==> config.mk <==
export PLATFORM = ihp-sg13g2
export DESIGN_NAME = display_decoder
export DESIGN_NICKNAME = d
export VERILOG_FILES = /design/src/rtl/display_decoder.sv
export SDC_FILE = /design/constraint.sdc
export NUM_CORES = 1
export LEC_CHECK = 0
export ABC_AREA = 1
export ABC_CLOCK_PERIOD_IN_PS = 3950
export BUFFER_PORTS_ARGS = -buffer_cell sg13g2_buf_2
export CAP_MARGIN = 20
export CORE_ASPECT_RATIO = 0.6
export CORE_UTILIZATION = 58
export DETAILED_ROUTE_END_ITERATION = 16
export HOLD_SLACK_MARGIN = 0.08
export PLACE_DENSITY = 0.86
export SYNTH_ARGS = -nofsm -noshare
export SYNTH_HDL_FRONTEND = slang
export SYNTH_SLANG_ARGS = --single-unit
==> constraint.sdc <==
create_clock -name clk -period 3.95 [get_ports clk]
set_input_delay 0.1975 -clock clk [delete_from_list [all_inputs] [get_ports clk]]
set_output_delay 0.1975 -clock clk [all_outputs]
set_load 0.005 [all_outputs]
==> src/rtl/display_decoder.sv <==
// Readback decoder: six active-low 7-segment digits (MSD first) -> 20-bit binary, one digit per clock.
// Latency 7 cycles start->done (k+2 on an invalid digit at index k); one decode per 8 cycles.
// No backpressure: start is ignored unless idle. Optional DISPLAY_DECODER_BLANK_EN accepts leading blanks.
module display_decoder (
    input  logic        clk,
    input  logic        rst,
    input  logic        start,
    input  logic [7:0]  displayBits [0:5],
    output logic        busy,
    output logic        done,
    output logic [19:0] result,
    output logic        error
);

    typedef enum logic [1:0] {IDLE, DECODE, DONE} state_t;

    state_t      state, state_nxt;
    logic [7:0]  shadow [0:5];
    logic [2:0]  idx;
    logic [19:0] acc, acc_nxt;
    logic        err_flag;
    logic [7:0]  cur_pat;
    logic [3:0]  dig;
    logic        dig_vld;
`ifdef DISPLAY_DECODER_BLANK_EN
    logic        seen;
`endif

    // Digit recognition; dp is forced off so it never affects the match.
    always_comb begin
        cur_pat = 8'hFF;
        case (idx)
            3'd0:    cur_pat = shadow[0];
            3'd1:    cur_pat = shadow[1];
            3'd2:    cur_pat = shadow[2];
            3'd3:    cur_pat = shadow[3];
            3'd4:    cur_pat = shadow[4];
            3'd5:    cur_pat = shadow[5];
            default: cur_pat = 8'hFF;
        endcase
        dig     = 4'd0;
        dig_vld = 1'b1;
        case (cur_pat | 8'h80)
            8'hC0:   dig = 4'd0;
            8'hF9:   dig = 4'd1;
            8'hA4:   dig = 4'd2;
            8'hB0:   dig = 4'd3;
            8'h99:   dig = 4'd4;
            8'h92:   dig = 4'd5;
            8'h82:   dig = 4'd6;
            8'hF8:   dig = 4'd7;
            8'h80:   dig = 4'd8;
            8'h90:   dig = 4'd9;
`ifdef DISPLAY_DECODER_BLANK_EN
            8'hFF:   dig_vld = ~seen;
`endif
            default: dig_vld = 1'b0;
        endcase
        acc_nxt = (acc << 3) + (acc << 1) + {16'd0, dig};
    end

    always_comb begin
        state_nxt = state;
        case (state)
            IDLE:    if (start) state_nxt = DECODE;
            DECODE:  if (!dig_vld || idx == 3'd5) state_nxt = DONE;
            DONE:    state_nxt = IDLE;
            default: state_nxt = IDLE;
        endcase
    end

    assign busy = (state != IDLE);

    always_ff @(posedge clk) begin
        if (rst) begin
            state    <= IDLE;
            idx      <= 3'd0;
            acc      <= 20'd0;
            err_flag <= 1'b0;
            done     <= 1'b0;
            result   <= 20'd0;
            error    <= 1'b0;
            for (int i = 0; i < 6; i++) shadow[i] <= 8'hFF;
`ifdef DISPLAY_DECODER_BLANK_EN
            seen     <= 1'b0;
`endif
        end else begin
            state <= state_nxt;
            done  <= 1'b0;
            case (state)
                IDLE: begin
                    if (start) begin
                        shadow   <= displayBits;
                        acc      <= 20'd0;
                        idx      <= 3'd0;
                        err_flag <= 1'b0;
`ifdef DISPLAY_DECODER_BLANK_EN
                        seen     <= 1'b0;
`endif
                    end
                end
                DECODE: begin
                    acc <= acc_nxt;
                    if (!dig_vld) err_flag <= 1'b1;
                    else if (idx != 3'd5) idx <= idx + 3'd1;
`ifdef DISPLAY_DECODER_BLANK_EN
                    // A blank only counts as leading until the first real digit.
                    if ((cur_pat | 8'h80) != 8'hFF) seen <= 1'b1;
`endif
                end
                DONE: begin
                    done   <= 1'b1;
                    result <= err_flag ? 20'd0 : acc;
                    error  <= err_flag;
                end
                default: ;
            endcase
        end
    end

endmodule
==> flow_metrics.tcl, run 1 <==
set metrics [dict create \
    status "finished, violations left" \
    violations "max-fanout violations" \
    die_h_um 138 \
    power.total_uw 2310 \
    cp_slowest_cell "dfrbpq_1" \
    vias 5339 \
    drcViolationCount 0 \
    postRouteAntennaNets 0 \
    powerDensity_mw_per_mm2 180 \
    tap_cells 0 \
    synth_cell_types 28 \
    setup-tns-final_ps 0 \
    grt_overflow 0 \
    h-tree-depth 4 \
    crit_path_end_kind "register" \
    dieArea_mm2 0.0287 \
    fp.dieW_um 207 \
    rsz0062_at_grt "no" \
    start_util_pct 61.1 \
    cp.arrival_ps 3030 \
    cts_tree "done" \
    routed_via_density 5.40 \
    cp.buffers_inverters 0 \
    grt_most_used_layer "Metal2" \
    core_area_mm2 0.0169 \
    fin_crit_sh_pct 72.5 \
    max_freq_mhz 349 \
    cp-startpoint "idx[1]" \
    crit_top_cell "nand2_2" \
    drive_above_1_share_pct 15.6 \
    place_congestion 0.511 \
    cts.sinks 90 \
    finalMaxSlewViolations 0 \
    vdd_drop_max_mv 6.27 \
    r2r_end "acc[19]" \
    maxCapViolations 0 \
    fin_skew_ps 7.31 \
    worstSetupPathType "register to register" \
    reg2reg_slack_ps 1090 \
    leakage_uw 0.341 \
    avgSynthCellArea_um2 13.2 \
    worstHoldEndpoint "shadow[27]" \
    synthCells 781 \
    setup-violations-final 0 \
    cts_buffers 17 \
    insertion_delay_ps 290 \
    crit_fanout 8 \
    grt_use_metal4_pct 0 \
    post-dp-hpwl_mm 15.7 \
    postCtsHoldBufs 36 \
    cp-start-kind "register" \
    cts_max_path_buffers 2 \
    pin_count 74 \
    grt_max_degree 17 \
    grt_pass1_wl_mm 34.0 \
    ys_ff_latch 90 \
    drt_iter0_drc 292 \
    r2r-start "idx[1]" \
    period_needed_ps 2860 \
    critPathRequiredTime_ps 4120 \
    area_growth_pct 24.1 \
    grt_pass1_vias 5566 \
    post_drt_wl_per_cell_um 21.2 \
    hold_path_class "input pin to register" \
    slowest_delay_ps 370 \
    track_usage_pct 10.1 \
    cts-root-buf "buf_8" \
    final_nets 1035 \
    yosysSeqAreaShare_pct 42.7 \
    grt_use_metal2_pct 22.5 \
    drv_fanout 1 \
    syn_area_mm2 0.0103 \
    synth_warnings 1 \
    hold_viol_final 0 \
    grt_util_metal3_pct 18.1 \
    worstMarginPinSlew_ps 411 \
    cts_setup_buffers 0 \
    dr.pass1.iters 4 \
    wl_mm 21.0 \
    antenna_found_initial 0 \
    cts_resized 0 \
    maxSlewHeadroom_pct 83.6 \
    rr_worst_depth 32 \
    fp-row-count 26 \
    cts.clk_slew.worst_paths_ps 30 \
    crit_family "simple AND/OR/NAND/NOR gates" \
    portBuffers 67 \
    diodes 0 \
    hold_path_depth 3 \
    hold_start "displayBits[27]" \
]
logic make-up (layout without fill, tap and decap cells):
kind of cell           count (synthesis)  after routing  share of synthesized area (%)
flip-flops                            90             90                           42.7
buffers and inverters                145            263                           9.42
AND/OR/NAND/NOR                      339            339                           27.9
other                                  1             90                         0.0703
XOR/XNOR                              26             26                           3.66
AO/OA/AOI/OAI                        180            180                           16.2
Yosys cell counts (all sizes together):
cell | instances | share of area, %
nor2 | 98 | 7.5
tiehi | 1 | 0.070
and2 | 5 | 0.44
nor3 | 17 | 1.8
dfrbpq | 90 | 43
nand3 | 38 | 3.3
nand2 | 155 | 12
inv | 100 | 5.5
xor2 | 17 | 2.4
a21oi | 88 | 7.7
buf | 45 | 3.9
xnor2 | 9 | 1.3
a22oi | 22 | 2.3
nand3b | 2 | 0.25
nand2b | 4 | 0.35
o21ai | 70 | 6.2
nor2b | 20 | 1.9
sequential cells by signal (all words and copies together), names as in the netlist:
name / count
result: 20
done: 1
shadow: 42
acc: 20
error: 1
state: 2
idx: 3
err_flag: 1
per-layer routing:
| layer | up-vias | wire length (um) |
|---|---|---|
| Metal1 | 2881 | - |
| Metal2 | 2349 | 10100 |
| Metal3 | 105 | 10300 |
| Metal4 | 4 | 586 |
| Metal5 | - | 13 |
cells in the final DEF (no fill, tap or decap), types with 37 or more instances in the layout:
| cell type | Yosys | routed |
|---|---|---|
| a21oi_1 | 88 | 88 |
| buf_1 | 40 | 37 |
| buf_2 | 1 | 67 |
| dfrbpq_1 | 90 | 90 |
| inv_1 | 96 | 102 |
| nand2_1 | 113 | 113 |
| nand2_2 | 42 | 42 |
| nand3_1 | 38 | 38 |
| nor2_1 | 82 | 82 |
| o21ai_1 | 70 | 70 |
| tiehi | 1 | 90 |
worst max-delay path by stage:
stage	end	slack [ps]	cells after the start
after floorplan	acc[18]	1720	33
after global placement	acc[18]	1280	32
after detailed placement	acc[19]	1200	30
after CTS	acc[19]	1140	30
after global routing	acc[19]	850	31
final	acc[19]	1090	32
worst min-delay path, cell delays in order:
cell and delay, ps:
buf_2 60, inv_1 40, o21ai_1 60
per-stage QoR:
stage	hold slack, ps	area (um2)	util (%)	instances	worst slack [ps]
2_1_floorplan	282	11000	-	870	1720
3_3_place_gp	297	11400	67.7	929	1280
3_5_place_dp	300	11400	67.7	929	1200
4_1_cts	85.2	12800	75.8	988	1140
5_1_grt	81.5	12800	75.8	988	853
6_report	99.0	12800	75.8	988	1090
where the power goes:
group          switching (uW)  internal [uW]  total, uW
registers                18.9           1240       1260
clock network             284            610        894
logic                    89.7           63.8        154
area by class of cell:
type,instances,area [um2]
tie cells,90,653
clock inverters,6,32.7
clock buffers,17,749
flip-flops and latches,90,4410
repair buffers,140,1460
inverters,100,566
fillers,784,4080
multi-input cells,545,4930
No activity file was read; power rests on OpenSTA's default activity.
==> inputs of run 2 (changes only) <==
Settings changed: ABC_CLOCK_PERIOD_IN_PS 3950 to 2700.
Clock period 3.95 ns to 2.7 ns, I/O delays scaled along.
==> run 2 against run 1 <==
First-iteration DRC count rose by 41%. Non-clock buffer count rose by 56. Clock power rose by 47%. The run ends with max-fanout violations, negative setup slack unresolved. Critical endpoint unchanged. Die area did not move. Critical path type unchanged. Fmax rose by 4.9%.
==> flow_metrics.tcl, run 2 (synthesis gave the netlist of run 1 again) <==
set metrics [dict create \
    tap_cells 0 \
    maxSlewHeadroom_pct 83.0 \
    setup-tns-final_ps -63.9 \
    fp-row-count 26 \
    dr.pass1.iters 4 \
    setup-violations-final 3 \
    hold_path_class "input pin to register" \
    nFillCells 682 \
    cts.clk_slew.worst_paths_ps 30 \
    vdd_drop_max_mv 3.19 \
    dieArea_mm2 0.0287 \
    fin_area_mm2 0.0135 \
    cts_max_path_buffers 2 \
    wl_mm 23.1 \
    slowest_delay_ps 270 \
    worstMarginPinSlew_ps 425 \
    cts_tree "done" \
    cts_buffers 17 \
    power.total_uw 3400 \
    diodes 0 \
    drive_above_1_share_pct 19.2 \
    place_area_mm2 0.0115 \
    cp.arrival_ps 2890 \
    maxCapViolations 0 \
    crit_top_cell "nand2_2" \
    die_h_um 138 \
    cp-startpoint "idx[1]" \
    leakage_uw 0.316 \
    fin_skew_ps 5.01 \
    grt_overflow 0 \
    antenna_found_initial 0 \
    status "finished, violations left" \
    post-dp-hpwl_mm 16.0 \
    drv_fanout 1 \
    cp-start-kind "register" \
    critPathRequiredTime_ps 2860 \
    crit_fanout 8 \
    post_drt_wl_per_cell_um 22.1 \
    violations "max-fanout violations, negative setup slack" \
    track_usage_pct 10.3 \
    reg_top3 "shadow: 42 flops, acc: 20 flops, result: 20 flops" \
    drt_iter0_drc 412 \
    start_util_pct 61.1 \
    top_register "shadow" \
    fp.dieW_um 207 \
    postRouteAntennaNets 0 \
    final_common_cell "inv_1" \
    period_needed_ps 2730 \
    cts-root-buf "buf_8" \
    final_nets 1091 \
    rsz0062_at_grt "yes" \
    drcViolationCount 0 \
    finalMaxSlewViolations 0 \
    core_area_mm2 0.0169 \
    pin_count 74 \
    max_freq_mhz 366 \
    crit_path_end_kind "register" \
    grt_pass1_vias 5670 \
    hold_viol_final 0 \
    cts.sinks 90 \
    routed_via_density 5.59 \
    powerDensity_mw_per_mm2 252 \
    worstSetupPathType "register to register" \
    grt_pass1_wl_mm 34.8 \
    area_growth_pct 30.6 \
    r2r-start "idx[1]" \
    h-tree-depth 4 \
    cp_slowest_cell "dfrbpq_2" \
    post-route-util_pct 79.8 \
    fin_crit_sh_pct 101 \
    grt_max_degree 17 \
    mostFrequentLayoutCells "inv_1, nand2_1, tiehi" \
    timing.final.ws_setup_ps -29.5 \
    place_congestion 0.505 \
    hold_start "displayBits[21]" \
    largest_reg_flops 42 \
    vias 5838 \
    insertion_delay_ps 290 \
    portBuffers 67 \
]
==> run 2: cell count changes in the layout (fill, tap and decap cells not counted), moves of 4 or more <==
cell           previous run  this run
dlygate4sd3_1            36        42
nand2_1                 113        97
buf_1                    37        76
buf_8                     1         5
nor2_1                   82        70
buf_2                    67        73
nand2_2                  42        58
nor2_2                   16        28
==> run 2: path summary, 6_finish.rpt <==
kind                end  slack (ps)  depth (start not counted)
min          shadow[21]         110                          3
max             acc[19]         -30                         30
max reg2reg     acc[19]         -30                         30
min reg2reg     acc[19]         310                          2
==> run 2: stage by stage <==
stage               cells  worst slack [ps]  hold slack (ps)
global route         1044              -209              100
global placement      933              39.9              297
detailed placement    933             -39.0              300
CTS                   998              24.3             86.6
finish               1044             -29.5              112
floorplan             870               465              247
==> run 2: power breakdown <==
group          total, uW  internal, uW  switching (uW)
logic                248           105             142
clock network       1310           892             413
registers           1850          1820            30.0
total               3400          2820             586
==> run 2: layout make-up <==
cell class | instances | area (um2) | area share (%)
tie | 90 | 653 | 4.85
inverter | 100 | 570 | 4.23
sequential | 90 | 4410 | 32.8
clock inverter | 6 | 32.7 | 0.242
timing repair buffer | 196 | 2010 | 14.9
clock buffer | 17 | 749 | 5.56
multi-input combinational | 545 | 5050 | 37.5
==> run 2: routing by layer <==
metal   wire, um  track usage, %
Metal2     11200            22.9
Metal3     10700            18.5
Metal4      1110               0
Metal5        25               0
==> run 2: repair_timing <==
item / CTS / global route
hold buffers: 42 / 0
endpoints found under the hold margin: 44 / 0
gates resized for setup: 3 / 35
pin swaps: 0 / 35
setup endpoints to repair: 4 / 7
setup buffers: 0 / 46
==> run 2: critical path: cells and delay by family (launching register included) <==
| family | cells | cell delay [ps] |
|---|---|---|
| DFF | 1 | 270 |
| buffers and inverters | 1 | 120 |
| AOI/OAI and AO/OA | 2 | 170 |
| and+or+nand+nor | 27 | 2030 |
==> inputs of run 3 (changes only) <==
Settings changed: CORE_UTILIZATION 58 to 59, PLACE_DENSITY 0.86 to 0.87.
==> run 3 against run 2 <==
Die area down 1.3%. Wire length is 4.1% lower. The flow finishes with violations (max-fanout violations). Sequential power about the same. Highest routed layer unchanged. Critical path type unchanged. Worst setup slack improved by 57 ps. Global-route usage about the same. Non-clock buffer count is 17 lower. Largest cell class unchanged. Critical path depth is 2 higher.
==> flow_metrics.tcl, run 3 (synthesis gave the netlist of run 1 again) <==
set metrics [dict create \
    cts.clk_slew.worst_paths_ps 30 \
    power_frac_clock_pct 38.4 \
    cts-root-buf "buf_8" \
    fin_crit_sh_pct 99.0 \
    cp.arrival_ps 2850 \
    final_nets 1074 \
    slowest_delay_ps 270 \
    fp.dieW_um 206 \
    grt_pass1_vias 5507 \
    cp-startpoint "idx[1]" \
    antenna_found_initial 0 \
    multiInputGateArea_mm2 0.00502 \
    start_util_pct 61.6 \
    fin_skew_ps 6.31 \
    comb_power_share_pct 7.2 \
    r2r-start "idx[1]" \
    place_area_mm2 0.0115 \
    cts_tree "done" \
    critPathRequiredTime_ps 2870 \
    cts_max_path_buffers 2 \
    cp-start-kind "register" \
    track_usage_pct 10.2 \
    postRouteAntennaNets 0 \
    dr.pass1.iters 5 \
    insertion_delay_ps 300 \
    portBuffers 67 \
    timing.hold.ws_ps 152 \
    grt_overflow 0 \
    hold_viol_final 0 \
    worstMarginPinSlew_ps 437 \
    crit_family "simple AND/OR/NAND/NOR gates" \
    die_h_um 137 \
    crit_top_cell "nand2_2" \
    crit_fanout 8 \
    diodes 0 \
    fp-row-count 26 \
    mostFrequentLayoutCells "nand2_1, inv_1, tiehi" \
    power.total_uw 3400 \
    largest_reg_flops 42 \
    status "finished, violations left" \
    final_common_cell "nand2_1" \
    violations "max-fanout violations" \
    drt_iter0_drc 457 \
    powerDensity_mw_per_mm2 255 \
    grt_max_degree 17 \
    routed_via_density 5.51 \
    drive_above_1_share_pct 18.3 \
    fin_area_mm2 0.0133 \
    reg_top3 "shadow: 42 flops, acc: 20 flops, result: 20 flops" \
    vdd_drop_max_mv 3.67 \
    max_freq_mhz 374 \
    vias 5662 \
    setup-violations-final 0 \
    rsz0062_at_grt "yes" \
    post_drt_wl_per_cell_um 21.6 \
    period_needed_ps 2670 \
    hold_start "start" \
    dieArea_mm2 0.0283 \
    pin_count 74 \
    top_register "shadow" \
    drcViolationCount 0 \
    crit_path_end_kind "register" \
    swShare_pct 17.1 \
    cp.buffers_inverters 2 \
    tap_cells 0 \
    leakage_uw 0.317 \
    h-tree-depth 4 \
    p_sw_uw 581 \
    cts.sinks 90 \
    area_growth_pct 29.0 \
    cp_slowest_cell "dfrbpq_2" \
    place_congestion 0.507 \
    core_area_mm2 0.0167 \
    p_int_uw 2820 \
    post-dp-hpwl_mm 15.8 \
    hold_path_class "input pin to register" \
    maxCapViolations 0 \
    grt_pass1_wl_mm 33.8 \
    p_seq_share_pct 54.4 \
    final-seq-area_mm2 0.00441 \
    drv_fanout 1 \
    cts_buffers 17 \
    maxSlewHeadroom_pct 82.6 \
    wl_mm 22.2 \
    nFillCells 681 \
    finalMaxSlewViolations 0 \
    worstSetupPathType "register to register" \
]
==> run 3: final timing paths <==
path,end,slack [ps],cells past startpoint
worst max-delay path,acc[15],30,32
worst min-delay path,err_flag,150,4
worst max register to register,acc[15],30,32
worst min register to register,err_flag,310,2
==> run 3: timing repair <==
item / CTS / global route
gates resized for setup: 3 / 26
setup buffers: 0 / 29
endpoints found under the setup margin: 1 / 7
hold endpoints to repair: 47 / 0
pin swaps: 0 / 27
hold buffers: 43 / 0
==> run 3: area by class of cell <==
type,count,area share [%]
repair buffers,179,14.1
flip-flops and latches,90,33.2
multi-input cells,545,37.7
clock buffers,17,5.63
inverters,100,4.25
tie cells,90,4.91
clock inverters,6,0.245
==> run 3: metrics by stage <==
step | setup WS (ps) | TNS, ps | cells | utilization, %
floorplan | 465 | 0 | 870 | -
global placement | 70.2 | 0 | 932 | 68.5
detailed placement | 2.77 | 0 | 932 | 68.5
CTS | 13.4 | 0 | 998 | 77.4
global route | -148 | -490 | 1027 | 79.5
finish | 27.4 | 0 | 1027 | 79.5
==> run 3: layer usage <==
layer / global-route usage [%] / vias up / wire length [um]
Metal2: 22.9 / 2520 / 10700
Metal5: 0 / - / 14
Metal1: - / 2961 / -
Metal3: 18.3 / 176 / 10600
Metal4: 0.171 / 5 / 865
==> run 3: worst min-delay path: stages <==
cell,delay (ps)
buf_2,60
nand2_1,100
nand2_1,50
a21oi_1,50
==> run 3: power groups by stage <==
stage               sequential (uW)  combinational [uW]  clock, uW
CTS                            1850                 223       1320
floorplan                      1850                 125          0
global placement               1860                 178          0
global route                   1850                 269       1370
finish                         1850                 245       1310
detailed placement             1860                 184          0
